This design was run with a modified .lib file in place of the original IHP SG13G2 PDK's. Gate delays, capacitances and power were changed (see the excerpt below), so these are not the results of the original IHP SG13G2. The PDK's .lef, .gds and wire RC files are unchanged.

File: config.mk
export PLATFORM = ihp-sg13g2
export DESIGN_NAME = regfile_wb_arbiter
export DESIGN_NICKNAME = d
export VERILOG_FILES = /design/src/rtl/regfile_pkg.sv /design/src/rtl/wb_fifo.sv /design/src/rtl/regfile_wb_arbiter.sv
export SDC_FILE = /design/constraint.sdc
export NUM_CORES = 1
export LEC_CHECK = 0
export ABC_CLOCK_PERIOD_IN_PS = 3900
export BUFFER_PORTS_ARGS = -buffer_cell sg13g2_buf_2
export CORE_ASPECT_RATIO = 0.8
export CORE_UTILIZATION = 57
export DETAILED_ROUTE_END_ITERATION = 16
export LIB_FILES = /design/modified/sg13g2_stdcell_typ_1p20V_25C.lib
export PLACE_DENSITY = 0.84
export SKIP_LAST_GASP = 1
export SYNTH_ARGS = -nofsm -noshare
export SYNTH_HDL_FRONTEND = slang
export SYNTH_SLANG_ARGS = --single-unit
File: constraint.sdc
create_clock -name i_clk -period 3.9 [get_ports i_clk]
set_clock_uncertainty 0.15 [all_clocks]
set_input_delay 0.39 -clock i_clk [delete_from_list [all_inputs] [get_ports i_clk]]
set_output_delay 0.39 -clock i_clk [all_outputs]
set_load 0.01 [all_outputs]
File: src/rtl/regfile_pkg.sv
// Shared constants and the writeback request type used by the arbiter and its FIFO.
package regfile_pkg;

   localparam int WORD   = 32;
   localparam int ADDR_W = 5;

   // One register-file write: destination register and value.
   typedef struct packed {
      logic [ADDR_W-1:0] addr;
      logic [WORD-1:0]   data;
   } wb_req_t;

endpackage

File: src/rtl/wb_fifo.sv
// Small in-order buffer for multi-cycle-unit results awaiting the register-file port.
// The head entry is readable combinationally so it can be written in the same cycle it is selected.
module wb_fifo
   import regfile_pkg::*;
#(
   parameter  int DEPTH = 2,
   localparam int CNT_W = $clog2(DEPTH + 1),
   localparam int PTR_W = (DEPTH > 1) ? $clog2(DEPTH) : 1
) (
   input  logic             i_clk,
   input  logic             i_reset,
   input  logic             i_push,
   input  wb_req_t          i_data,
   input  logic             i_pop,
   output wb_req_t          o_head,
   output logic             o_full,
   output logic             o_empty,
   output logic [CNT_W-1:0] o_count
);

   logic [PTR_W-1:0] r_wr_ptr;
   logic [PTR_W-1:0] r_rd_ptr;
   logic [CNT_W-1:0] r_count;
   wb_req_t          r_mem [DEPTH];

   logic w_do_push;
   logic w_do_pop;

   // Pointers wrap at DEPTH-1 so non-power-of-two depths work too.
   function automatic logic [PTR_W-1:0] ptr_inc(input logic [PTR_W-1:0] p);
      return (p == PTR_W'(DEPTH - 1)) ? '0 : p + 1'b1;
   endfunction

   assign o_full    = (r_count == CNT_W'(DEPTH));
   assign o_empty   = (r_count == '0);
   assign o_count   = r_count;
   assign o_head    = r_mem[r_rd_ptr];
   assign w_do_push = i_push && !o_full;
   assign w_do_pop  = i_pop && !o_empty;

   // Pointer and occupancy bookkeeping; reset drops every buffered entry.
   always_ff @(posedge i_clk or posedge i_reset) begin
      if (i_reset) begin
         r_wr_ptr <= '0;
         r_rd_ptr <= '0;
         r_count  <= '0;
      end else begin
         if (w_do_push) r_wr_ptr <= ptr_inc(r_wr_ptr);
         if (w_do_pop)  r_rd_ptr <= ptr_inc(r_rd_ptr);
         case ({w_do_push, w_do_pop})
            2'b10:   r_count <= r_count + 1'b1;
            2'b01:   r_count <= r_count - 1'b1;
            default: r_count <= r_count;
         endcase
      end
   end

   // Entry storage; contents are don't-care until written.
   always_ff @(posedge i_clk) begin
      if (w_do_push) r_mem[r_wr_ptr] <= i_data;
   end

endmodule

File: src/rtl/regfile_wb_arbiter.sv
// Shares the single register-file write port between the main pipeline writeback and
// buffered multi-cycle-unit results, with a starvation guard and a pending-register
// scoreboard that drives the decode hazard stall.
module regfile_wb_arbiter #(
   parameter int WORD       = regfile_pkg::WORD,
   parameter int ADDR_W     = regfile_pkg::ADDR_W,
   parameter int FIFO_DEPTH = 2,
   parameter int MAX_WAIT   = 3
) (
   input  logic              i_clk,
   input  logic              i_reset,
   input  logic              i_wb_we,
   input  logic [ADDR_W-1:0] i_wb_addr,
   input  logic [WORD-1:0]   i_wb_data,
   input  logic              i_mdu_valid,
   input  logic [ADDR_W-1:0] i_mdu_addr,
   input  logic [WORD-1:0]   i_mdu_data,
   output logic              o_mdu_ready,
   input  logic              i_issue_valid,
   input  logic [ADDR_W-1:0] i_issue_rd,
   input  logic [ADDR_W-1:0] i_chk_rs1,
   input  logic [ADDR_W-1:0] i_chk_rs2,
   input  logic [ADDR_W-1:0] i_chk_rd,
   output logic              o_hazard_stall,
   output logic              o_pipe_stall,
   output logic              o_rf_we,
   output logic [ADDR_W-1:0] o_rf_addr,
   output logic [WORD-1:0]   o_rf_data
);
   import regfile_pkg::*;

   localparam int CNT_W  = $clog2(FIFO_DEPTH + 1);
   localparam int WAIT_W = $clog2(MAX_WAIT + 1);
   localparam int NREG   = 2 ** ADDR_W;

   wb_req_t          w_push_data;
   wb_req_t          w_head;
   logic             w_push;
   logic             w_pop;
   logic             w_full;
   logic             w_empty;
   logic [CNT_W-1:0] w_count;
   logic             w_unused_full;

   logic             w_head_valid;
   logic             w_head_zero;
   logic             w_main_valid;
   logic             w_starve;
   logic             w_main_wins;
   logic             w_head_write;

   logic [WAIT_W-1:0] r_wait_cnt;
   logic [NREG-1:0]   r_pending;
   logic [NREG-1:0]   w_pending_next;

   // ---------------- result buffer ----------------
   assign w_push_data   = '{addr: i_mdu_addr, data: i_mdu_data};
   assign o_mdu_ready   = (w_count < CNT_W'(FIFO_DEPTH)) && !i_reset;
   assign w_push        = i_mdu_valid && o_mdu_ready;
   assign w_unused_full = w_full;

   wb_fifo #(
      .DEPTH (FIFO_DEPTH)
   ) u_fifo (
      .i_clk   (i_clk),
      .i_reset (i_reset),
      .i_push  (w_push),
      .i_data  (w_push_data),
      .i_pop   (w_pop),
      .o_head  (w_head),
      .o_full  (w_full),
      .o_empty (w_empty),
      .o_count (w_count)
   );

   // ---------------- port arbitration ----------------
   // Writes to x0 never take the port; an x0 head is simply dropped on arrival.
   assign w_head_valid = !w_empty;
   assign w_head_zero  = (w_head.addr == '0);
   assign w_main_valid = i_wb_we && (i_wb_addr != '0);
   assign w_starve     = (r_wait_cnt == WAIT_W'(MAX_WAIT)) && w_head_valid;
   assign w_main_wins  = w_main_valid && !w_starve;
   assign w_head_write = w_head_valid && !w_head_zero && !w_main_wins;
   assign w_pop        = w_head_valid && (w_head_zero || !w_main_wins);
   assign o_pipe_stall = w_starve && w_main_valid;

   // Select the single source driving the register-file write port this cycle.
   always_comb begin
      o_rf_we   = 1'b0;
      o_rf_addr = '0;
      o_rf_data = '0;
      if (i_reset) begin
         o_rf_we = 1'b0;
      end else if (w_main_wins) begin
         o_rf_we   = 1'b1;
         o_rf_addr = i_wb_addr;
         o_rf_data = i_wb_data;
      end else if (w_head_write) begin
         o_rf_we   = 1'b1;
         o_rf_addr = w_head.addr;
         o_rf_data = w_head.data;
      end
   end

   // Count how long the current head has been denied the port, saturating at the limit.
   always_ff @(posedge i_clk or posedge i_reset) begin
      if (i_reset) begin
         r_wait_cnt <= '0;
      end else if (w_pop || w_empty) begin
         r_wait_cnt <= '0;
      end else if (r_wait_cnt != WAIT_W'(MAX_WAIT)) begin
         r_wait_cnt <= r_wait_cnt + 1'b1;
      end
   end

   // ---------------- pending-register scoreboard ----------------
   // A new issue to a register wins over a same-cycle retirement of that register.
   assign w_pending_next[0] = 1'b0;
   for (genvar gi = 1; gi < NREG; gi++) begin : g_pending
      assign w_pending_next[gi] =
         (i_issue_valid && (i_issue_rd == ADDR_W'(gi))) ? 1'b1 :
         (w_head_write && (w_head.addr == ADDR_W'(gi))) ? 1'b0 :
         r_pending[gi];
   end

   // Scoreboard state register.
   always_ff @(posedge i_clk or posedge i_reset) begin
      if (i_reset) begin
         r_pending <= '0;
      end else begin
         r_pending <= w_pending_next;
      end
   end

   assign o_hazard_stall = ((i_chk_rs1 != '0) && r_pending[i_chk_rs1]) ||
                           ((i_chk_rs2 != '0) && r_pending[i_chk_rs2]) ||
                           ((i_chk_rd  != '0) && r_pending[i_chk_rd]);

endmodule

File: ihp-sg13g2_excerpts/config.mk
# Some lines of ihp-sg13g2/config.mk
# A value set with ?= is a default, which the design's own settings replace.
export DONT_USE_CELLS += \
sg13g2_lgcp_1 \
sg13g2_sighold \
sg13g2_slgcp_1 \
sg13g2_dfrbp_2
export MIN_ROUTING_LAYER    ?= Metal2
export MAX_ROUTING_LAYER    ?= Metal5
File: ihp-sg13g2_excerpts/tech.lef
# Some lines of ihp-sg13g2/lef/sg13g2_tech.lef
LAYER Metal2
  TYPE ROUTING ;
  DIRECTION VERTICAL ;
  PITCH 0.48 ;
  WIDTH 0.20 ;
END Metal2
LAYER Metal3
  TYPE ROUTING ;
  DIRECTION HORIZONTAL ;
  PITCH 0.42 ;
  WIDTH 0.20 ;
END Metal3
LAYER Metal4
  TYPE ROUTING ;
  DIRECTION VERTICAL ;
  PITCH 0.48 ;
  WIDTH 0.20 ;
END Metal4
LAYER Metal5
  TYPE ROUTING ;
  DIRECTION HORIZONTAL ;
  PITCH 0.42 ;
  WIDTH 0.20 ;
END Metal5
# Some lines of ihp-sg13g2/lef/sg13g2_stdcell.lef
SITE CoreSite
  CLASS CORE ;
  SIZE 0.48 BY 3.78 ;
END CoreSite
File: ihp-sg13g2_excerpts/setRC.tcl
# Some lines of ihp-sg13g2/setRC.tcl
# Resistance in kohm and capacitance in pF, per um of wire. Final timing uses extracted values instead.
set_layer_rc -layer Metal2 -resistance 2.53519E-03 -capacitance 1.69121E-04
set_layer_rc -layer Metal3 -resistance 1.54329E-03 -capacitance 1.82832E-04
set_layer_rc -layer Metal4 -resistance 6.31424E-04 -capacitance 1.66454E-04
set_layer_rc -layer Metal5 -resistance 6.84051E-04 -capacitance 8.57431E-05
set_wire_rc -signal -resistance 2.07259E-03 -capacitance 1.73072E-04
set_wire_rc -clock -resistance 2.48603E-03 -capacitance 1.44812E-04
File: ihp-sg13g2_excerpts/modified/cells.lib
/* modified .lib (not the original values) */
/* Excerpt of the modified library that the flow read. Cells: for some kinds of gate, the type with
   the most total area after synthesis of the first run. Some cells of the worst setup path after
   synthesis of the first run are included. Some of that path's arcs have their delay table, with
   only the index points near the path's slews and loads. Of an arc's conditions, only those that
   set its delay on the path are kept. The other tables are samples, cut to their first index
   points. Other cells, attributes and tables are omitted. */
/* /design/modified/sg13g2_stdcell_typ_1p20V_25C.lib (modified) */
library (sg13g2_stdcell_typ_1p20V_25C) {
  delay_model : table_lookup;
  capacitive_load_unit (1,pf);
  leakage_power_unit : "1pW";
  time_unit : "1ns";
  voltage_unit : "1V";
  nom_voltage : 1.2;
  power_lut_template (POWER_7x7ds1) {
    variable_1 : input_transition_time;
    variable_2 : total_output_net_capacitance;
  }
  lu_table_template (TIMING_DELAY_7x7ds1) {
    variable_1 : input_net_transition;
    variable_2 : total_output_net_capacitance;
  }
  power_lut_template (passive_POWER_7x1ds1) {
    variable_1 : input_transition_time;
  }
  cell (sg13g2_a22oi_1) {
    area : 10.8486;
    cell_leakage_power : 312.446;
    pin (Y) {
      direction : "output";
      function : "!((A1*A2)+(B1*B2))";
      timing () {
        related_pin : "A1";
        timing_sense : negative_unate;
        timing_type : combinational;
        cell_rise (TIMING_DELAY_7x7ds1) {
          index_1 ("0.0186, 0.0966");
          index_2 ("0.001, 0.0234, 0.039");
          values ( \
            "0.0719201, 0.246782, 0.366736", \
            "0.109097, 0.291078, 0.411529" \
          );
        }
      }
    }
    pin (A1) {
      direction : "input";
      capacitance : 0.00353812;
    }
    pin (A2) {
      direction : "input";
      capacitance : 0.00352909;
    }
    pin (B1) {
      direction : "input";
      capacitance : 0.00346317;
    }
    pin (B2) {
      direction : "input";
      capacitance : 0.00343754;
    }
  }
  cell (sg13g2_and2_1) {
    area : 9.072;
    cell_leakage_power : 232.561;
    pin (X) {
      direction : "output";
      function : "(A*B)";
      timing () {
        related_pin : "B";
        timing_sense : positive_unate;
        timing_type : combinational;
        cell_rise (TIMING_DELAY_7x7ds1) {
          index_1 ("0.0966, 0.174, 0.3294");
          index_2 ("0.001, 0.0234, 0.039");
          values ( \
            "0.13537, 0.227981, 0.28603", \
            "0.163404, 0.257608, 0.315733", \
            "0.203841, 0.301402, 0.359423" \
          );
        }
      }
    }
    pin (A) {
      direction : "input";
      capacitance : 0.00300022;
    }
    pin (B) {
      direction : "input";
      capacitance : 0.00299262;
    }
  }
  cell (sg13g2_buf_1) {
    area : 7.2576;
    pin (X) {
      direction : "output";
      function : "A";
      timing () {
        related_pin : "A";
        timing_sense : positive_unate;
        timing_type : combinational;
        cell_fall (TIMING_DELAY_7x7ds1) {
          index_1 ("0.0186, 0.0966");
          index_2 ("0.001, 0.0234");
          values ( \
            "0.0890601, 0.182336", \
            "0.144463, 0.24021" \
          );
        }
      }
    }
    pin (A) {
      direction : "input";
      capacitance : 0.00230866;
    }
  }
  cell (sg13g2_buf_8) {
    area : 23.5872;
    cell_leakage_power : 1080.6;
    pin (X) {
      direction : "output";
      function : "A";
      timing () {
        related_pin : "A";
        timing_sense : positive_unate;
        timing_type : combinational;
        cell_rise (TIMING_DELAY_7x7ds1) {
          index_1 ("0.0186, 0.0966");
          index_2 ("0.001, 0.1872, 0.312");
          values ( \
            "0.094421, 0.217522, 0.291657", \
            "0.158317, 0.283405, 0.357288" \
          );
        }
      }
    }
    pin (A) {
      direction : "input";
      capacitance : 0.0087371;
    }
  }
  cell (sg13g2_dfrbpq_1) {
    area : 48.9888;
    cell_leakage_power : 934.244;
    pin (Q) {
      direction : "output";
      function : "IQ";
      timing () {
        related_pin : "CLK";
        timing_sense : non_unate;
        timing_type : rising_edge;
        cell_rise (TIMING_DELAY_7x7ds1) {
          index_1 ("0.0186, 0.0966, 0.174");
          index_2 ("0.001, 0.0234");
          values ( \
            "0.201642, 0.285807", \
            "0.250109, 0.335016", \
            "0.283222, 0.367973" \
          );
        }
      }
    }
    pin (CLK) {
      direction : "input";
      capacitance : 0.00299125;
      internal_power () {
        rise_power (passive_POWER_7x1ds1) {
          index_1 ("0.0186, 0.0966");
          values ( \
            "0.0108259, 0.0104473" \
          );
        }
      }
    }
    pin (D) {
      direction : "input";
      capacitance : 0.00153319;
    }
    pin (RESET_B) {
      direction : "input";
      capacitance : 0.00549359;
    }
    ff (IQ,IQN) {
      clear : "RESET_B'";
      clocked_on : "CLK";
      next_state : "D";
    }
  }
  cell (sg13g2_inv_1) {
    area : 5.4432;
    cell_leakage_power : 96.3949;
    pin (Y) {
      direction : "output";
      function : "!(A)";
      timing () {
        related_pin : "A";
        timing_sense : negative_unate;
        timing_type : combinational;
        cell_rise (TIMING_DELAY_7x7ds1) {
          index_1 ("0.0186, 0.0966, 0.174");
          index_2 ("0.108, 0.18, 0.3");
          values ( \
            "0.360363, 0.585535, 0.959926", \
            "0.410696, 0.636809, 1.01046", \
            "0.458616, 0.683558, 1.05838" \
          );
        }
      }
    }
    pin (A) {
      direction : "input";
      capacitance : 0.00243733;
    }
  }
  cell (sg13g2_mux2_1) {
    area : 18.144;
    cell_leakage_power : 588.75;
    pin (X) {
      direction : "output";
      function : "(!S*A0)+(S*A1)";
      timing () {
        related_pin : "S";
        timing_sense : negative_unate;
        timing_type : combinational;
        when : "(A0 * !A1)";
        cell_fall (TIMING_DELAY_7x7ds1) {
          index_1 ("0.0186, 0.0966, 0.174, 0.3294");
          index_2 ("0.001, 0.0234");
          values ( \
            "0.127518, 0.188309", \
            "0.158233, 0.218957", \
            "0.177805, 0.238421", \
            "0.205879, 0.266582" \
          );
        }
      }
      internal_power () {
        related_pin : "S";
        rise_power (POWER_7x7ds1) {
          index_1 ("0.0186, 0.0966, 0.174");
          index_2 ("0.001, 0.0234");
          values ( \
            "0.00825986, 0.00860621", \
            "0.00817674, 0.00850552", \
            "0.00814835, 0.0084127" \
          );
        }
      }
    }
    pin (A0) {
      direction : "input";
      capacitance : 0.00294738;
    }
    pin (A1) {
      direction : "input";
      capacitance : 0.00305769;
    }
    pin (S) {
      direction : "input";
      capacitance : 0.00535333;
    }
  }
  cell (sg13g2_nand2_1) {
    area : 7.2576;
    cell_leakage_power : 107.244;
    pin (Y) {
      direction : "output";
      function : "!(A*B)";
      timing () {
        related_pin : "A";
        timing_sense : negative_unate;
        timing_type : combinational;
        cell_fall (TIMING_DELAY_7x7ds1) {
          index_1 ("0.6408, 1.263");
          index_2 ("0.001, 0.0234, 0.039");
          values ( \
            "0.107156, 0.336328, 0.438565", \
            "0.141495, 0.453769, 0.588455" \
          );
        }
      }
    }
    pin (A) {
      direction : "input";
      capacitance : 0.00245304;
    }
    pin (B) {
      direction : "input";
      capacitance : 0.0025314;
    }
  }
  cell (sg13g2_nor2_1) {
    area : 7.2576;
    cell_leakage_power : 132.678;
    pin (Y) {
      direction : "output";
      function : "!(A+B)";
      timing () {
        related_pin : "B";
        timing_sense : negative_unate;
        timing_type : combinational;
        cell_rise (TIMING_DELAY_7x7ds1) {
          index_1 ("0.0966, 0.174, 0.3294");
          index_2 ("0.001, 0.0234, 0.039");
          values ( \
            "0.0548192, 0.190997, 0.275778", \
            "0.0664337, 0.222262, 0.308253", \
            "0.0822844, 0.277174, 0.372056" \
          );
        }
      }
    }
    pin (A) {
      direction : "input";
      capacitance : 0.00337515;
    }
    pin (B) {
      direction : "input";
      capacitance : 0.00324016;
    }
  }
  cell (sg13g2_o21ai_1) {
    area : 9.072;
    cell_leakage_power : 290.006;
    pin (Y) {
      direction : "output";
      function : "!((A1+A2)*B1)";
      timing () {
        related_pin : "A1";
        timing_sense : negative_unate;
        timing_type : combinational;
        cell_rise (TIMING_DELAY_7x7ds1) {
          index_1 ("0.0186, 0.0966, 0.174");
          index_2 ("0.001, 0.0234, 0.039");
          values ( \
            "0.0989254, 0.330968, 0.489856", \
            "0.141115, 0.378927, 0.538235", \
            "0.168548, 0.419972, 0.579863" \
          );
        }
      }
      internal_power () {
        related_pin : "B1";
        rise_power (POWER_7x7ds1) {
          index_1 ("0.0186, 0.0966");
          index_2 ("0.001, 0.0234, 0.039");
          values ( \
            "0.00158805, 0.00206962, 0.00206247", \
            "0.00144423, 0.0018483, 0.00188484" \
          );
        }
      }
    }
    pin (A1) {
      direction : "input";
      capacitance : 0.00323669;
    }
    pin (A2) {
      direction : "input";
      capacitance : 0.00320698;
    }
    pin (B1) {
      direction : "input";
      capacitance : 0.00308124;
    }
  }
  cell (sg13g2_or3_1) {
    area : 12.7008;
    cell_leakage_power : 217.023;
    pin (X) {
      direction : "output";
      function : "(A+B+C)";
      timing () {
        related_pin : "A";
        timing_sense : positive_unate;
        timing_type : combinational;
        cell_rise (TIMING_DELAY_7x7ds1) {
          index_1 ("0.0186, 0.0966, 0.174");
          index_2 ("0.001, 0.0234, 0.039");
          values ( \
            "0.065202, 0.133519, 0.177666", \
            "0.106496, 0.175212, 0.219318", \
            "0.134571, 0.20439, 0.248458" \
          );
        }
      }
    }
    pin (A) {
      direction : "input";
      capacitance : 0.002698;
    }
    pin (B) {
      direction : "input";
      capacitance : 0.00262874;
    }
    pin (C) {
      direction : "input";
      capacitance : 0.0024992;
    }
  }
  cell (sg13g2_tiehi) {
    area : 7.2576;
    cell_leakage_power : 148.649;
    pin (L_HI) {
      direction : "output";
      function : "1";
    }
  }
  cell (sg13g2_xor2_1) {
    area : 14.5152;
    cell_leakage_power : 480.524;
    pin (X) {
      direction : "output";
      function : "(A^B)";
      timing () {
        related_pin : "A";
        timing_sense : non_unate;
        timing_type : combinational;
        cell_rise (TIMING_DELAY_7x7ds1) {
          index_1 ("0.0186, 0.0966, 0.174");
          index_2 ("0.001, 0.0234, 0.039");
          values ( \
            "0.0599007, 0.19448, 0.286654", \
            "0.0890864, 0.228242, 0.320716", \
            "0.106947, 0.256663, 0.34991" \
          );
        }
      }
    }
    pin (A) {
      direction : "input";
      capacitance : 0.00597508;
    }
    pin (B) {
      direction : "input";
      capacitance : 0.00534103;
    }
  }
}
# results with the modified .lib
* Yosys cells after proc, flatten, opt, wreduce, memory -nomap -nowiden
Memory sizes are Yosys's and may differ from the RTL's.
Index checks and enable logic that the tools add are counted.
** Storage, ports and cells
- Flip-flop bits (word level) :: 37
- Bits in writable memories :: 74
- Input port bits :: 99
- Output and inout port bits :: 41
- Word-level logic and storage cells :: 321
- Memories :: 1
** Memory list
- u_fifo.r_mem :: depth 2, bits a word 37, read ports 1, clocked after Yosys merged registers in 0, write ports 1, line wb_fifo.sv:24 : wb_req_t r_mem [DEPTH];
** Operators by class
- $add $sub $neg :: 5
- $lt $le $gt $ge :: 4
- Eq/ne operators :: 67
- Mux-type cells :: 84
- Reduce and logical (&&, ||, !) cells :: 125
** Operators with widths (number)
- $eq A5 B5 Y1 const B :: 32
- $mux W32 :: 3
- $eq A5 B4 Y1 const B :: 16
- $logic_and A1 B1 Y1 :: 76
- $mux W1 :: 72
- $reduce_bool A2 Y1 :: 33
- $eq A5 B3 Y1 const B :: 8
- $eq A5 B2 Y1 const B :: 4
- $reduce_bool A5 Y1 :: 4
- $lt A5 B6 Y1 const B :: 3
- $bmux W1 S5 :: 3
- $mux W5 :: 3
- $eq A5 B1 Y1 const B :: 2
- $eq A2 B2 Y1 const B :: 3
- $logic_not A1 Y1 :: 6
- $logic_not A5 Y1 :: 1
- $add A2 B1 Y2 const B :: 2
- $logic_or A1 B1 Y1 :: 4
- $mux W2 :: 2
- $pmux W2 S2 :: 1
- $add A1 B1 Y1 const B :: 2
- $eq A2 B1 Y1 const B :: 1
- $logic_not A2 Y1 :: 1
- $lt A2 B2 Y1 const B :: 1
- other kinds (2) :: 2

* Logic depth before layout (Yosys ltp)
Gate-level depths: netlist of the first run.
- Depth in word-level cells :: 11
- Gate-level depth with buffers :: 9

* Modules after synthesis
From an unflattened synthesis of the first run, not the netlist that was laid out.
** Second synthesis, totals
- Cell total of the unflattened synthesis :: 548
- Area, all modules :: 11512.7 sq um
** Modules (own cells, without submodules)
- wb_fifo :: instances 1, cells an instance 224, area each 6452.0 sq um, seq. area each 3821.1 sq um
- regfile_wb_arbiter :: instances 1, cells an instance 324, area each 5060.7 sq um, seq. area each 1616.6 sq um

* Worst setup path after synthesis of the first run
No wires, ideal clock.
- Path kind :: in2reg
- Start :: in i_reset
- End :: mem u_fifo.r_mem[1][32] in the netlist's numbering
- Data arrival time :: 2353 ps
- Data required time :: 3594 ps
- Path slack :: 1241 ps
- Stages on the path :: 8
- Buffers on the path :: 3
- Cells stage by stage :: buf_1 inv_1 nand2_1 nor2_1 and2_1 buf_8 buf_4 mux2_1
** On the way
- Word-level cells in the longest chain between the ends :: 6
** Ends and longest elaborated chain
- start, declared :: line regfile_wb_arbiter.sv:11 : input logic i_reset,
- $logic_not A1 Y1 (no source line)
- $logic_and A1 B1 Y1 :: line regfile_wb_arbiter.sv:58 : assign o_mdu_ready = (w_count < CNT_W'(FIFO_DEPTH)) && !i_reset;
- $logic_and A1 B1 Y1 :: line regfile_wb_arbiter.sv:59 : assign w_push = i_mdu_valid && o_mdu_ready;
- $logic_and A1 B1 Y1 :: line wb_fifo.sv:38 : assign w_do_push = i_push && !o_full;
- $mux W1 :: line wb_fifo.sv:60 : if (w_do_push) r_mem[r_wr_ptr] <= i_data;
- $mux W1 (not written as such) :: line wb_fifo.sv:60
- end, declared :: line wb_fifo.sv:24
Every way passes these cells.

* Worst setup path after layout of the first run
- Start :: reg u_fifo.r_rd_ptr
- End :: out o_rf_data[8]
** On the way
- Word-level cells in the longest chain between the ends :: 8
** Ends and longest elaborated chain
- start, declared :: line wb_fifo.sv:22 : logic [PTR_W-1:0] r_rd_ptr;
- start signal, assigned :: line wb_fifo.sv:49 : if (w_do_pop) r_rd_ptr <= ptr_inc(r_rd_ptr);
- $mem_v2 Z2 W37 (*)
- $logic_not A5 Y1 :: line regfile_wb_arbiter.sv:79 : assign w_head_zero = (w_head.addr == '0);
- $logic_not A1 Y1 :: line regfile_wb_arbiter.sv:83 : assign w_head_write = w_head_valid && !w_head_zero && !w_main_wins;
- $logic_and A1 B1 Y1 (2 in series) :: line regfile_wb_arbiter.sv:83
- $mux W32 (*) :: line regfile_wb_arbiter.sv:98 : end else if (w_head_write) begin
- $mux W32 (*) :: line regfile_wb_arbiter.sv:94 : end else if (w_main_wins) begin
- $mux W32 (*) :: line regfile_wb_arbiter.sv:92 : if (i_reset) begin
- end, declared :: line regfile_wb_arbiter.sv:28 : output logic [WORD-1:0] o_rf_data
Mark *: on every way between the ends. The rest lies on a longest branch, timed or not.

* The excerpt's cells in the synthesized netlist of the first run
** Cells by type
- dfrbpq_1 :: number 111, area 5437.8 sq um
- mux2_1 :: number 120, area 2177.3 sq um
- o21ai_1 :: number 67, area 607.8 sq um
- nor2_1 :: number 60, area 435.5 sq um
- a22oi_1 :: number 36, area 390.5 sq um
- buf_8 :: number 7, area 165.1 sq um
- buf_1 :: number 18, area 130.6 sq um
- nand2_1 :: number 15, area 108.9 sq um
- inv_1 :: number 13, area 70.8 sq um
- and2_1 :: number 5, area 45.4 sq um
- xor2_1 :: number 2, area 29.0 sq um
- or3_1 :: number 1, area 12.7 sq um
- tiehi :: number 1, area 7.3 sq um
- types not in the excerpt (24) :: number 122, area 1807.1 sq um
- total :: number 578, area 11425.7 sq um

* Worst setup path after synthesis of the first run, arc by arc
No wires, ideal clock.
** Start of the path
- Path kind :: in2reg
- Arrival at the input port :: 0.3900 ns
** Arcs
- buf_1 :: timing arc A to X, edge in and out fall to fall, input transition 0.0000 ns, fanout 4, load capacitance 0.0092 pF, arc delay 0.1099 ns
- inv_1 :: timing arc A to Y, edge in and out fall to rise, input transition 0.0640 ns, fanout 38, load capacitance 0.2062 pF, arc delay 0.6969 ns
- nand2_1 :: timing arc A to Y, edge in and out rise to fall, input transition 0.9437 ns, fanout 4, load capacitance 0.0119 pF, arc delay 0.2552 ns
- nor2_1 :: timing arc B to Y, edge in and out fall to rise, input transition 0.2135 ns, fanout 3, load capacitance 0.0116 pF, arc delay 0.1493 ns
- and2_1 :: timing arc B to X, edge in and out rise to rise, input transition 0.1330 ns, fanout 1, load capacitance 0.0089 pF, arc delay 0.1814 ns
- buf_8 :: timing arc A to X, edge in and out rise to rise, input transition 0.0682 ns, fanout 10, load capacitance 0.0496 pF, arc delay 0.1676 ns
- buf_4 :: timing arc A to X, edge in and out rise to rise, input transition 0.0673 ns, fanout 10, load capacitance 0.0540 pF, arc delay 0.2376 ns
- mux2_1 :: timing arc S to X, edge in and out rise to fall, input transition 0.1192 ns, fanout 1, load capacitance 0.0015 pF, arc delay 0.1654 ns
** End of the path
- Data arrival time :: 2.3532 ns
- Data required time :: 3.5939 ns
- Path slack :: 1.2407 ns

# results with the modified .lib
==> results of run 1 <==
state kept, by name, summed over array words and instances, names as in the netlist:
name	flops
r_wait_cnt	2
u_fifo.r_mem	74
r_pending	31
u_fifo.r_rd_ptr	1
u_fifo.r_wr_ptr	1
u_fifo.o_count	2
stage by stage:
stage	total power [mW]	worst slack (ns)	hold WS, ns	utilization	instance area (um^2)
global placement	3.79	1.01	0.179	0.659	13000
global route	5.46	0.00488	0.0327	0.728	14400
CTS	5.24	0.213	0.0226	0.728	14300
finish	5.25	0.273	0.0428	0.728	14400
floorplan	3.55	1.24	0.165	-	12000
detailed placement	3.86	0.828	0.191	0.659	13000
final timing paths:
| kind | start | end | slack [ns] | cells past startpoint |
|---|---|---|---|---|
| worst max-delay path | u_fifo.r_rd_ptr | o_rf_data[8] | 0.27 | 10 |
| worst min-delay path | i_mdu_valid | u_fifo.o_count[1] | 0.04 | 3 |
| worst max register to register | u_fifo.r_rd_ptr | r_pending[21] | 1.58 | 7 |
| worst min register to register | r_wait_cnt[0] | r_wait_cnt[0] | 0.21 | 1 |
| max in group asynchronous | i_reset | r_pending[25] | 1.76 | 5 |
| min in group asynchronous | i_reset | u_fifo.o_count[0] | 0.30 | 2 |
layout by cell type, fill, tap and decap left out, types with 6 or more instances in the layout:
master / instances
nor2_1: 60
nand3_1: 10
dlygate4sd3_1: 37
o21ai_1: 67
buf_1: 37
dfrbpq_1: 111
nor2b_1: 17
tiehi: 74
nor3_1: 11
nand2_1: 15
mux4_1: 17
a22oi_1: 36
a21oi_1: 12
buf_2: 147
nand2b_1: 6
inv_1: 13
buf_16: 16
mux2_1: 120
repair_timing:
action | in CTS | in global routing
endpoints found under the setup margin | 0 | 14
endpoints found under the hold margin | 74 | 0
resized for setup | 0 | 1
hold buffers | 37 | 0
logic make-up (layout without fill, tap and decap cells):
kind of cell,Yosys count,after routing,synth area share
xor gates and xnor gates,2,2,0.00254
and+or+nand+nor,146,146,0.110
other,1,74,0.000635
DFF,111,111,0.476
AOI/OAI and AO/OA,121,121,0.104
buffers and inverters,58,251,0.0554
muxes,139,139,0.251
report_power, final:
part / internal, mW / total [mW] / switching, mW
clock: 1.01 / 1.33 / 0.320
sequential: 2.23 / 2.53 / 0.300
combinational: 0.788 / 1.39 / 0.606
total: 4.02 / 5.25 / 1.23
worst max-delay path, cell delays in order, from the launching register on:
cell      delay [ns]
dfrbpq_1        0.37
buf_2           0.33
nor3_2          0.08
a21oi_2         0.25
nor4_2          0.11
nor2b_1         0.26
buf_2           0.34
buf_1           0.36
a22oi_1         0.15
nor2_1          0.10
buf_2           0.19
cell type report:
type | instances | area share
Timing Repair Buffer | 220 | 0.153
Multi-Input combinational cell | 408 | 0.373
Inverter | 13 | 0.00493
Clock buffer | 18 | 0.0529
Sequential cell | 111 | 0.379
Tie cell | 74 | 0.0374
routing by layer:
layer | wire length [um] | share of wire
Metal2 | 13600 | 0.53
Metal3 | 10500 | 0.41
Metal4 | 1320 | 0.052
Metal5 | 81 | 0.0032
==> results.yml, run 1 <==
floorplanning:
  die_x_um: 193
  die_h_um: 162
  dieArea_um2: 31200
  start_util: 0.580
  rows: 33
  tapCellCount: 0
  coreArea_um2: 19700
  ios: 140
global_route:
  grt_overflow_total: 0
  grt_use_metal2: 0.276
  grt_pass1_vias: 5601
  grt_pass1_wl_um: 39100
  antenna_found_initial: 0
  grt_use_total: 0.109
  busiest_layer: "Metal2"
  grt_use_metal4: 0.00536
  metal3_usage: 0.164
  grt_max_degree: 17
pwr:
  max-vdd-ir-drop_mv: 5.79
  power_per_cell_area_nw_per_um2: 366
  cellLeakagePower_nw: 1030
flow_run:
  maxCapViolCount: 0
drt:
  drt-initial-drc-count: 366
  vias: 5401
  drtPass1Iterations: 4
  wire_per_inst_um: 30.3
  drc: 0
  antenna_left: 0
  vias_per_cell: 6.40
  routed_wl_um: 25500
worst_setup_path:
  critPathLaunchType: "flip-flop"
  critPathMaxFanout: 8
  crit_type: "flip-flop to primary output"
  endpoint_kind: "primary output"
  critPathRequiredTime_ns: 3.36
  critPathArrivalTime_ns: 3.09
sta:
  rsz0062_at_grt: "no"
  hold_viol_final: 0
  drv_fanout: 1
  max_freq_mhz: 276
  period_share: 0.930
  drv_slew: 0
  period_minus_slack_ns: 3.63
  fin_tns_setup_ns: 0
  max_slew.worst_pin.slew_ns: 0.588
  finalSetupViolations: 0
  relSlewSlack: 0.765
clocking:
  cts_setup_buffers: 0
  clock_path_buffers: 2
  cts_made_buffers: 17
  clk_latency_ns: 0.55
  cts_sinks: 111
  root_buffer: "buf_8"
  htree_levels: 4
  clk_pin_slew_ns: 0.06
  cts_tree: "built"
cells_and_area:
  finalNetCount: 944
  drive_above_1_share: 0.211
  multiInputGateArea_um2: 5350
  antenna_cells: 0
  seqCellArea_um2: 5440
  fin_cells: 844
  area_growth_pct: 25.6
  fill_cells: 803
synthesis:
  synth_area_um2: 11400
  yosysTopAreaCell: "dfrbpq_1"
  yosysSeqAreaShare: 0.476
  synth_top_cells_by_count: "mux2_1, dfrbpq_1, o21ai_1"
  yosysMostFrequentCell: "mux2_1"
  yosys.area.top_type_share: 0.476
  synthCells: 578
  synth_cell_types: 37
  avgSynthCellArea_um2: 19.8
  synthFlopType: "dfrbpq_1"
  synthTopCellsByArea: "dfrbpq_1, mux2_1, mux4_1"
  ys_ff_latch: 111
  ys_warn_count: 1
status:
  status: "complete, but fails checks"
  violations: "fanout limit"
placed_design:
  gp_congestion: 0.580
  hpwl_um: 19200
  place_inst: 789
  io_buffers: 139
hold_path:
  hp-class: "primary input to flip-flop"
Power figures use the tool's default switching activity.
==> run 2, diff against run 1 <==
--- a/config.mk
+++ b/config.mk
@@ -5,13 +5,14 @@
 export SDC_FILE = /design/constraint.sdc
 export NUM_CORES = 1
 export LEC_CHECK = 0
+export ABC_AREA = 1
 export ABC_CLOCK_PERIOD_IN_PS = 3900
 export BUFFER_PORTS_ARGS = -buffer_cell sg13g2_buf_2
 export CORE_ASPECT_RATIO = 0.8
 export CORE_UTILIZATION = 57
 export DETAILED_ROUTE_END_ITERATION = 16
 export LIB_FILES = /design/modified/sg13g2_stdcell_typ_1p20V_25C.lib
-export PLACE_DENSITY = 0.84
+export PLACE_DENSITY = 0.82
 export SKIP_LAST_GASP = 1
 export SYNTH_ARGS = -nofsm -noshare
 export SYNTH_HDL_FRONTEND = slang
# results with the modified .lib
==> run 2 against run 1 <==
Net effect:
- the run still ends with fanout limit unresolved
- non-clock buffer count grew 36
- maximum frequency up 2.1%
- setup slack improved by 0.074 ns
- via count rose by 33%
- area after synthesis up 12%
- synthesized cell count rose by 73%
- clock power hardly changed
- sequential power barely moved
- routed wire length rose by 13%
- critical path type unchanged
- largest power group unchanged
- highest routed layer unchanged
==> results.yml, run 2 <==
drt:
  drt-initial-drc-count: 422
  routed_wl_um: 29000
  drc: 0
  vias_per_cell: 5.58
  wire_per_inst_um: 22.5
  drtPass1Iterations: 4
  antenna_left: 0
  vias: 7195
global_route:
  grt_pass1_vias: 7378
  grt_overflow_total: 0
  antenna_found_initial: 0
  grt_max_degree: 17
  grt_pass1_wl_um: 46000
  grt_use_total: 0.115
floorplanning:
  coreArea_um2: 22100
  rows: 35
  dieArea_um2: 34200
  ios: 140
  tapCellCount: 0
  start_util: 0.579
  die_h_um: 169
  die_x_um: 202
pwr:
  cellLeakagePower_nw: 1030
  max-vdd-ir-drop_mv: 4.79
  power_per_cell_area_nw_per_um2: 338
synthesis:
  synth_comb_area_leader: "simple AND/OR/NAND/NOR gates"
  synth-simple-area-share: 0.406
  yosysTopAreaCell: "dfrbpq_1"
  synthCells: 1001
  synth_top_cells_by_count: "nand2_1, nand3_1, dfrbpq_1"
  synthMuxAreaShare: 0.00425
  ys_warn_count: 1
  synthFlopType: "dfrbpq_1"
  synthTopCellsByArea: "dfrbpq_1, nand2_1, nand3_1"
  synthXorXnorAreaFrac: 0.00227
  ys_ff_latch: 111
  yosys.area.top_type_share: 0.425
  avgSynthCellArea_um2: 12.8
  yosysSeqAreaShare: 0.425
  synth_area_um2: 12800
  yosysMostFrequentCell: "nand2_1"
  synth_cell_types: 24
  synth_compound_area_frac: 0.0773
worst_setup_path:
  slowest_stage: "buf_2"
  critPathMaxFanout: 8
  critPathArrivalTime_ns: 3.01
  crit_type: "flip-flop to primary output"
  slowest_delay_ns: 0.38
  critPathLaunchType: "flip-flop"
  critPathRequiredTime_ns: 3.36
  path_cells: "buf_1 > nand2_1 > nand2b_2 > nand2_2 > or2_2 > nor2_1 > buf_2 > buf_1 > nor3_1 > nor2b_1 > nor2_1 > buf_2"
  endpoint_kind: "primary output"
hold_path:
  hp-class: "primary input to flip-flop"
cells_and_area:
  final_common_cell: "nand2_1"
  largest_register_ffs: 74
  finalNetCount: 1389
  regMostFlops: "u_fifo.r_mem"
  final_cell_mix: "nand2_1, buf_2, nand3_1"
  final_area_um2: 15900
  antenna_cells: 0
  reg_top3: "u_fifo.r_mem: 74 flops, r_pending: 31 flops"
  area_growth_pct: 24.1
  drive_above_1_share: 0.141
sta:
  hold_viol_final: 0
  max_slew.worst_pin.slew_ns: 0.384
  relSlewSlack: 0.847
  period_share: 0.911
  max_freq_mhz: 281
  period_minus_slack_ns: 3.55
  rsz0062_at_grt: "no"
  fin_tns_setup_ns: 0
  drv_fanout: 1
  finalSetupViolations: 0
  drv_slew: 0
clocking:
  cts_tree: "built"
  cts_setup_buffers: 0
  clock_path_buffers: 2
  htree_levels: 4
  cts_sinks: 111
  clk_latency_ns: 0.55
  cts_made_buffers: 17
  root_buffer: "buf_8"
  clk_pin_slew_ns: 0.06
placed_design:
  hpwl_um: 22500
  place_area_um2: 14500
  gp_congestion: 0.573
  io_buffers: 139
status:
  status: "complete, but fails checks"
  violations: "fanout limit"
flow_run:
  maxCapViolCount: 0
[run 2: critical path: cells and delay by family, from the launching register on]
kind          cells  cell delay (ns)
flops             1             0.32
simple gates      8             0.92
buf+inv           4             1.22
[run 2: worst paths after layout]
path                                 start           endpoint  slack, ns  cells past startpoint
min in group asynchronous          i_reset  u_fifo.o_count[0]       0.46                      3
min reg2reg                  r_wait_cnt[0]      r_wait_cnt[0]       0.21                      1
max in group asynchronous          i_reset      r_pending[10]       2.55                      4
max reg2reg                u_fifo.r_rd_ptr       r_pending[5]       1.34                     12
max                        u_fifo.r_rd_ptr       o_rf_data[5]       0.35                     12
min                          i_issue_rd[2]      r_pending[17]       0.02                      4
[run 2: layout make-up]
class | count | area (um^2)
inverter | 75 | 417
fill | 1121 | 6220
clock buffer | 18 | 758
multi-input combinational | 755 | 6270
sequential | 111 | 5440
timing repair buffer | 256 | 2460
tie | 74 | 537
[run 2: stage by stage]
| step | total power, mW | hold WS (ns) | utilization | instances | setup slack (ns) |
|---|---|---|---|---|---|
| after floorplan | 3.55 | 0.159 | - | 1074 | 1.89 |
| after global placement | 3.94 | 0.173 | 0.656 | 1233 | 1.01 |
| after detailed placement | 3.98 | 0.179 | 0.656 | 1233 | 0.948 |
| after CTS | 5.35 | 0.00246 | 0.718 | 1289 | 0.298 |
| after global routing | 5.63 | 0.0198 | 0.719 | 1289 | 0.0719 |
| final | 5.37 | 0.0233 | 0.719 | 1289 | 0.347 |
[run 2: metal layers]
layer	routed length [um]	GRT usage	vias to the layer above
Metal3	13600	0.188	177
Metal4	1160	0.00252	9
Metal5	104	0	-
Metal2	14200	0.278	3232
Metal1	-	-	3777
[run 2: kinds of logic (layout without fill, tap and decap cells)]
group,after synthesis,after routing
compound gates,109,109
xor+xnor,2,2
buf+inv,134,349
flops,111,111
mux,3,3
other cells,1,74
simple gates,641,641
[run 2: timing repair]
action / CTS / global route
hold endpoints to repair: 72 / 0
resized for setup: 0 / 1
hold buffers: 38 / 0
endpoints found under the setup margin: 0 / 4
[run 2: power breakdown]
part	switching [mW]	internal [mW]	total [mW]
Clock	0.327	1.01	1.33
Combinational	0.771	0.765	1.54
Sequential	0.291	2.21	2.50
Total	1.39	3.98	5.37
==> run 3, diff against run 2 <==
==> constraint.sdc (replaced) <==
create_clock -name i_clk -period 3.9 [get_ports i_clk]
set_clock_uncertainty 0.15 [all_clocks]
set_input_delay 0.39 -clock i_clk [delete_from_list [all_inputs] [get_ports i_clk]]
set_output_delay 0.39 -clock i_clk [all_outputs]
set_load 0.005 [all_outputs]
# results with the modified .lib
==> run 3 against run 2 <==
Net effect:
- the flow still finishes with violations (fanout limit)
- clock power hardly changed
- highest routed layer unchanged
- via count is 0.15% higher
- count of clock-buffer cells in the layout stayed put
==> results.yml, run 3 (synthesis results as in run 2) <==
status:
  status: "complete, but fails checks"
  violations: "fanout limit"
clocking:
  cts_sinks: 111
  clock_path_buffers: 2
  cts_made_buffers: 17
  cts_setup_buffers: 0
  root_buffer: "buf_8"
  cts_tree: "built"
  clk_latency_ns: 0.55
  clk_pin_slew_ns: 0.06
  htree_levels: 4
  ctsHoldBuffers: 40
  cts-resized-gates: 0
global_route:
  metal3_usage: 0.190
  busiest_layer: "Metal2"
  grt_use_total: 0.116
  grt_use_metal2: 0.283
  grt_overflow_total: 0
  grt_max_degree: 17
  antenna_found_initial: 0
  grt_pass1_vias: 7220
  grt_pass1_wl_um: 46300
  grt_use_metal4: 0.00358
placed_design:
  place_inst: 1234
  place_ws_ns: 1.18
  gp_congestion: 0.570
  io_buffers: 139
  hpwl_um: 22600
drt:
  wire_per_inst_um: 22.8
  drtPass1Iterations: 4
  routed_wl_um: 29500
  drt-initial-drc-count: 366
  vias_per_cell: 5.58
  antenna_left: 0
  drc: 0
  vias: 7206
worst_setup_path:
  critPathMaxFanout: 8
  critPathLaunchType: "flip-flop"
  endpoint_kind: "primary output"
  critPathArrivalTime_ns: 2.84
  r2r_cells: 12
  crit_path_start: "u_fifo.r_rd_ptr"
  rr_startpoint: "u_fifo.r_rd_ptr"
  crit_type: "flip-flop to primary output"
  worstReg2RegEnd: "r_pending[14]"
  critPathRequiredTime_ns: 3.36
  rrSetupSlack_ns: 1.25
sta:
  fin_tns_setup_ns: 0
  final.setup.worst_slack_ns: 0.521
  hold_slack_ns: 0.0355
  period_share: 0.867
  max_freq_mhz: 296
  max_slew.worst_pin.slew_ns: 0.485
  drv_slew: 0
  drv_fanout: 1
  rsz0062_at_grt: "no"
  finalSetupViolations: 0
  period_minus_slack_ns: 3.38
  relSlewSlack: 0.807
  hold_viol_final: 0
cells_and_area:
  final_util: 0.720
  reg_top3: "u_fifo.r_mem: 74 flops, r_pending: 31 flops"
  antenna_cells: 0
  area_growth_pct: 24.4
  regMostFlops: "u_fifo.r_mem"
  drive_above_1_share: 0.140
  finalNetCount: 1392
  largest_register_ffs: 74
  fin_cells: 1292
  final_common_cell: "nand2_1"
  final_cell_mix: "nand2_1, buf_2, nand3_1"
flow_run:
  maxCapViolCount: 0
floorplanning:
  die_x_um: 202
  coreArea_um2: 22100
  die_h_um: 169
  tapCellCount: 0
  rows: 35
  dieArea_um2: 34200
  start_util: 0.579
  ios: 140
pwr:
  cellLeakagePower_nw: 1030
  power_per_cell_area_nw_per_um2: 337
  max-vdd-ir-drop_mv: 8.48
hold_path:
  hold_depth: 4
  min_from: "i_issue_rd[4]"
  worstHoldEndpoint: "r_pending[7]"
  hp-class: "primary input to flip-flop"
[run 3: changes by cell type in the layout (fill, tap and decap cells not counted)]
cell,delta
dlygate4sd3_1,+2
buf_2,-1
buf_1,+2
[run 3: area by class of cell]
type | instances | area [um^2]
fill | 1114 | 6180
sequential | 111 | 5440
tie | 74 | 537
inverter | 75 | 417
multi-input combinational | 755 | 6270
timing repair buffer | 259 | 2490
clock buffer | 18 | 758
[run 3: layer usage]
metal   vias up  routed length [um]
Metal1     3784                   -
Metal2     3215               14700
Metal3      205               13600
Metal4        2                1260
Metal5        -                  21
[run 3: critical path, stage by stage, from the launching register on]
cell and delay [ns]:
dfrbpq_1 0.33, buf_1 0.31, nand2b_1 0.11, nand2b_2 0.07
nand2_2 0.08, or2_2 0.15, nor2_1 0.38, buf_1 0.44
nor3_1 0.08, nor2b_1 0.10, nor2_1 0.07, buf_2 0.17
[run 3: per-stage QoR]
stage                     total power [mW]  cell area, um^2
after floorplan                       3.54            13300
after global placement                3.92            14500
after detailed placement              3.97            14500
after CTS                             5.34            15900
after global routing                  5.62            15900
final                                 5.36            15900
[run 3: how the worst max path moves through the flow]
stage,cells past startpoint,slack [ns],endpoint
floorplan,4,1.92,o_rf_addr[2]
global placement,11,1.28,o_rf_data[2]
detailed placement,11,1.18,o_rf_data[1]
CTS,9,0.57,o_rf_data[2]
global route,9,0.27,o_rf_data[2]
finish,11,0.52,o_rf_data[11]
[run 3: power breakdown]
group | internal, mW | switching (mW)
combinational | 0.765 | 0.763
sequential | 2.21 | 0.289
clock | 1.01 | 0.327
